===== src/rtl/alu_exec_stage_pkg.sv =====
// Shared definitions for the execute stage: width defaults (kept in step with
// the register file), opcode values and FSM state encodings.
package alu_exec_stage_pkg;

  localparam int unsigned DSIZE_DEF = 16;
  localparam int unsigned RSIZE_DEF = 4;

  typedef enum logic [2:0] {
    OP_ADD = 3'b000,
    OP_SUB = 3'b001,
    OP_AND = 3'b010,
    OP_OR  = 3'b011,
    OP_SLL = 3'b100,
    OP_SRL = 3'b101,
    OP_MUL = 3'b110,
    OP_RSV = 3'b111
  } op_e;

  typedef enum logic [1:0] {
    ST_IDLE = 2'd0,
    ST_MUL  = 2'd1,
    ST_WB   = 2'd2
  } state_e;

endpackage


===== src/rtl/alu_exec_stage_alu_comb.sv =====
// Purely combinational single-cycle ALU. MUL and reserved opcodes yield 0 here;
// the multi-cycle multiply lives in alu_exec_stage.
module alu_comb
  import alu_exec_stage_pkg::*;
#(
  parameter int unsigned DSIZE = DSIZE_DEF
) (
  input  logic [2:0]       op,
  input  logic [DSIZE-1:0] a,
  input  logic [DSIZE-1:0] b,
  output logic [DSIZE-1:0] result
);

  localparam int unsigned SH = $clog2(DSIZE);

  logic [SH-1:0] shamt;

  assign shamt = b[SH-1:0];

  always_comb begin
    result = '0;
    case (op)
      OP_ADD:  result = a + b;
      OP_SUB:  result = a - b;
      OP_AND:  result = a & b;
      OP_OR:   result = a | b;
      OP_SLL:  result = a << shamt;
      OP_SRL:  result = a >> shamt;
      default: result = '0;
    endcase
  end

endmodule


===== src/rtl/alu_exec_stage.sv =====
// Execute stage: one ALU op per Start, registered write-back to the register file.
// Define ALU_MUL_EN to build the multi-cycle shift-add MUL for opcode 110.
module alu_exec_stage
  import alu_exec_stage_pkg::*;
#(
  parameter int unsigned DSIZE = DSIZE_DEF,
  parameter int unsigned RSIZE = RSIZE_DEF
) (
  input  logic             Clock,
  input  logic             Reset,
  input  logic             Start,
  input  logic [2:0]       Op,
  input  logic [DSIZE-1:0] OpA,
  input  logic [DSIZE-1:0] OpB,
  input  logic [RSIZE-1:0] DstAddr,
  output logic             Busy,
  output logic             Done,
  output logic             Zero,
  output logic             Wen,
  output logic [RSIZE-1:0] WAddr,
  output logic [DSIZE-1:0] WData
);

  state_e state_q, state_d;

  logic [DSIZE-1:0] alu_res;
  logic [DSIZE-1:0] res_q;
  logic [RSIZE-1:0] dst_q;
  logic             done_q;
  logic             zero_q;
  logic [RSIZE-1:0] waddr_q;
  logic [DSIZE-1:0] wdata_q;

`ifdef ALU_MUL_EN
  localparam int unsigned CW = $clog2(DSIZE + 1);

  logic [DSIZE-1:0] mcand_q;
  logic [DSIZE-1:0] mplier_q;
  logic [CW-1:0]    cnt_q;
`endif

  alu_comb #(.DSIZE(DSIZE)) u_alu (
    .op     (Op),
    .a      (OpA),
    .b      (OpB),
    .result (alu_res)
  );

  always_ff @(posedge Clock) begin
    if (!Reset) state_q <= ST_IDLE;
    else        state_q <= state_d;
  end

  always_comb begin
    state_d = state_q;
    unique case (state_q)
      ST_IDLE: begin
        if (Start) begin
          state_d = ST_WB;
`ifdef ALU_MUL_EN
          if (Op == OP_MUL) state_d = ST_MUL;
`endif
        end
      end
      ST_MUL: begin
`ifdef ALU_MUL_EN
        // Last iteration: counter is about to reach 0.
        if (cnt_q == CW'(1)) state_d = ST_WB;
`else
        state_d = ST_IDLE;
`endif
      end
      ST_WB:   state_d = ST_IDLE;
      default: state_d = ST_IDLE;
    endcase
  end

  // res_q doubles as the MUL accumulator so WB has a single result source.
  always_ff @(posedge Clock) begin
    if (!Reset) begin
      res_q    <= '0;
      dst_q    <= '0;
      done_q   <= 1'b0;
      zero_q   <= 1'b0;
      waddr_q  <= '0;
      wdata_q  <= '0;
`ifdef ALU_MUL_EN
      mcand_q  <= '0;
      mplier_q <= '0;
      cnt_q    <= '0;
`endif
    end else begin
      done_q <= 1'b0;
      unique case (state_q)
        ST_IDLE: begin
          if (Start) begin
            dst_q <= DstAddr;
            res_q <= alu_res;
`ifdef ALU_MUL_EN
            if (Op == OP_MUL) begin
              mcand_q  <= OpA;
              mplier_q <= OpB;
              res_q    <= '0;
              cnt_q    <= CW'(DSIZE);
            end
`endif
          end
        end
        ST_MUL: begin
`ifdef ALU_MUL_EN
          if (mplier_q[0]) res_q <= res_q + mcand_q;
          mcand_q  <= mcand_q << 1;
          mplier_q <= mplier_q >> 1;
          cnt_q    <= cnt_q - CW'(1);
`endif
        end
        ST_WB: begin
          done_q  <= 1'b1;
          wdata_q <= res_q;
          waddr_q <= dst_q;
          zero_q  <= (res_q == '0);
        end
        default: ;
      endcase
    end
  end

  assign Busy  = (state_q != ST_IDLE);
  assign Done  = done_q;
  assign Wen   = done_q;
  assign Zero  = zero_q;
  assign WAddr = waddr_q;
  assign WData = wdata_q;

endmodule


===== config.mk =====
export PLATFORM = asap7
export DESIGN_NAME = alu_exec_stage
export DESIGN_NICKNAME = d
export VERILOG_FILES = /design/src/rtl/alu_exec_stage_pkg.sv /design/src/rtl/alu_exec_stage_alu_comb.sv /design/src/rtl/alu_exec_stage.sv
export SDC_FILE = /design/constraint.sdc
export NUM_CORES = 1
export LEC_CHECK = 0
export ABC_AREA = 1
export BUFFER_PORTS_ARGS = -buffer_cell BUFx2_ASAP7_75t_R
export CORE_MARGIN = 1.5
export CORE_UTILIZATION = 55
export CORNER = TC
export CTS_CLUSTER_DIAMETER = 50
export DETAILED_ROUTE_END_ITERATION = 16
export GPL_ROUTABILITY_DRIVEN = 0
export GPL_TIMING_DRIVEN = 0
export PLACE_DENSITY = 0.82
export SLEW_MARGIN = 20
export SYNTH_ARGS = -nofsm -noshare
export SYNTH_HDL_FRONTEND = slang
export SYNTH_SLANG_ARGS = --single-unit

===== constraint.sdc =====
# times in ps, capacitances in fF
create_clock -name Clock -period 380 [get_ports Clock]
set_input_delay 76 -clock Clock [delete_from_list [all_inputs] [get_ports Clock]]
set_output_delay 76 -clock Clock [all_outputs]
set_load 5 [all_outputs]

==> qor.csv <==
metric,value,unit
Highest Clock Rate,2710,MHz
Antenna Diode Count,0,
DR WL/cell,2.07,um
DRT antenna net count,0,
1st-pass router iterations,4,
area delta synth->final,11.2,%
Root Buffer,BUFx4,
Crit. End Element,flop,
number of global-route vias before repair,6158,
Synth Warn #,1,
Worst VDD drop,2.29,mV
initial core utilization,56.6,%
#FFs+latches synth,43,
grt ovf,0,
Final HPWL DP,1690,um
Row Count,44,
setup violators final,0,
"Cell Chain, Critical Path","BUFx2, NOR2x2, BUFx3, AND2x4, NAND2x2, NAND2x1, NOR2x1, OAI21x1, NAND2x1, NAND2x1, INVx1, NAND2x1, OAI21x1, AOI21x1, INVx1, NAND2x1, NAND2x1, AOI21x1",
core area,144,um^2
relative slew slack,74.1,%
CP max FO,10,
total power,0.000458,W
via-per-instance ratio,7.41,
GRT Total Usage,10.2,%
DRC viols,0,
die width,15.2,um
post-synthesis sequential area ratio,15.3,%
Die Height,15.2,um
critical path's slowest cell,BUFx3,
share of layout cells above drive strength 1,27.8,%
Worst Skew,3.32,ps
Total Neg Setup Slack,0,ps
Worst Tran Pin Value,82.8,ps
IO Pins,66,
Mapped Nets,838,
non-filler instance count after layout,952,
P per Cell Area,5040,mW/mm^2
CTS tree,built,
Layout Nets,906,
first-pass GRT wire length,3040,um
"most common cell after layout, fill and taps aside",INVx1,
CP peak stage delay,28,ps
CP Launch Type,input port,
Unique masters post-synth,35,
DRT Wirelength,1970,um
worst skew pair latency,57,ps
CP arrival,412,ps
final hold violation count,0,
fill cell count,823,
CTS Hold Bufs,0,
Crit path required time,424,ps
Clock Sinks,43,
vias,7052,
Worst path most repeated cell,NAND2x1,
Cell Count Post-Placement,933,
Clock Pin Slew Worst Setup and Hold Paths,26,ps
largest net degree at the start of global routing,15,
hold crit path type,in2reg,
fin crit share,97.0,%
Multi-input gate area,59.8,um^2
H-tree depth,2,
Period minus WS final,369,ps
cell count after synthesis,795,
"delay-heaviest family, CP",simple AND/OR/NAND/NOR gates,
status,completed,
Port Buffers,50,
final hold slack,39.5,ps
CTS Buffer Depth,2,
P_leak,70.5,nW
most frequent cells in the layout,"INVx1 (137), BUFx2 (87), AO21x1 (78), NAND2x1 (76), NOR2x1 (68)",
Final Slew Violations,0,
mean post-synth cell area,0.103,um^2
mapped cell area,81.7,um^2
Max-cap violations,0,
crit path buf inv count,4,
Num CTS Buffers,5,
Initial DRC Count,161,
Die ar.,231,um^2
critical path type,in2reg,
Reg area,12.5,um^2
[state kept, by name, summed over array words and instances, names as in the netlist]
| signal | flops |
|---|---|
| Zero | 1 |
| res_q | 16 |
| Done | 1 |
| WData | 16 |
| dst_q | 4 |
| state_q | 1 |
| WAddr | 4 |
[synth_stat cells]
cell      instances  area share [%]
NOR2x2            4            0.71
AO21x1           79             8.5
BUFx2            41             3.7
BUFx3             4            0.43
AND3x1           12             1.3
INVx1           141             7.5
AND4x1            3            0.37
MAJx2            12             1.9
OR2x2             5            0.54
FAx1              1            0.25
AO32x1            3            0.43
NOR3x1            3            0.59
XNOR2x2           1            0.20
NAND2x2           7             1.2
OAI21x1          49             7.0
AOI211x1          3            0.64
AOI21x1          66             9.4
NAND2x1          78             8.3
AOI221x1          7             1.7
BUFx6f            2            0.36
OA22x2            1            0.18
OR3x1            19             2.0
DFFHQNx1         43              15
INVx2             3            0.21
NAND3x1          14             2.7
AND2x2           40             4.3
AO22x1           22             3.5
AND2x4            1            0.18
NOR2x1           75             8.0
OA21x2           23             2.9
XOR2x2            6             1.2
OA211x2           7             1.0
OR4x1             1            0.12
AO221x1          12             2.1
AND5x1            7             1.0
[routing by layer]
layer	global-route usage (%)	vias to the layer above	wire, um
M1	-	2765	-
M2	24.2	3683	692
M3	20.6	563	933
M4	2.47	41	300
M5	1.78	0	44
M6	0	0	0
M7	0	-	0
[stage by stage]
| stage | cell area (um^2) | util [%] | setup WS, ps |
|---|---|---|---|
| after floorplan | 82.4 | - | -20.6 |
| after global placement | 88.6 | 61.4 | -83.7 |
| after detailed placement | 88.6 | 61.4 | -85.8 |
| after CTS | 90.2 | 62.5 | 1.87 |
| after global routing | 90.9 | 63.0 | -0.0550 |
| final | 90.9 | 63.0 | 11.5 |
[layout make-up]
cell class	instances	share of cell area [%]
Tap cell	88	2.82
Clock inverter	2	0.192
Inverter	144	7.04
Clock buffer	6	0.786
Multi-Input combinational cell	561	65.8
Sequential cell	43	13.8
Buffer	47	4.31
Timing Repair Buffer	61	5.26
[power by group]
part	internal, W	switching [W]	total, W
Combinational	0.0000895	0.000139	0.000229
Sequential	0.000143	0.00000445	0.000148
Clock	0.0000376	0.0000443	0.0000819
[worst paths after layout]
check                   from         to  slack, ps  depth (start not counted)
hold / removal    DstAddr[1]   dst_q[1]         40                          2
hold reg to reg     dst_q[2]   WAddr[2]         64                          2
setup reg to reg  state_q[1]  res_q[13]        121                          6
setup / recovery      OpB[2]  res_q[13]         11                         18
[kinds of logic after synthesis]
| group | count (synthesis) | synth area share, % |
|---|---|---|
| XOR/XNOR | 7 | 1.37 |
| flip-flops | 43 | 15.3 |
| buffers and inverters | 191 | 12.2 |
| AO/OA/AOI/OAI | 272 | 37.4 |
| AND/OR/NAND/NOR | 269 | 31.5 |
| adder cells (fa/ha/maj) | 13 | 2.18 |
[worst reg2reg max path: cells and delay by family (launching register included)]
family / cells / stage delay [ps]
buffers and inverters: 2 / 75
flip-flops: 1 / 71
AO/OA/AOI/OAI: 3 / 68
AND/OR/NAND/NOR: 1 / 34
[repair_timing]
item / in CTS / in global routing
hold endpoints to repair: 0 / 0
pin swaps: 3 / 6
setup endpoints to repair: 5 / 6
gates resized for setup: 0 / 11
setup buffers: 6 / 5
Power figures use the tool's default switching activity.
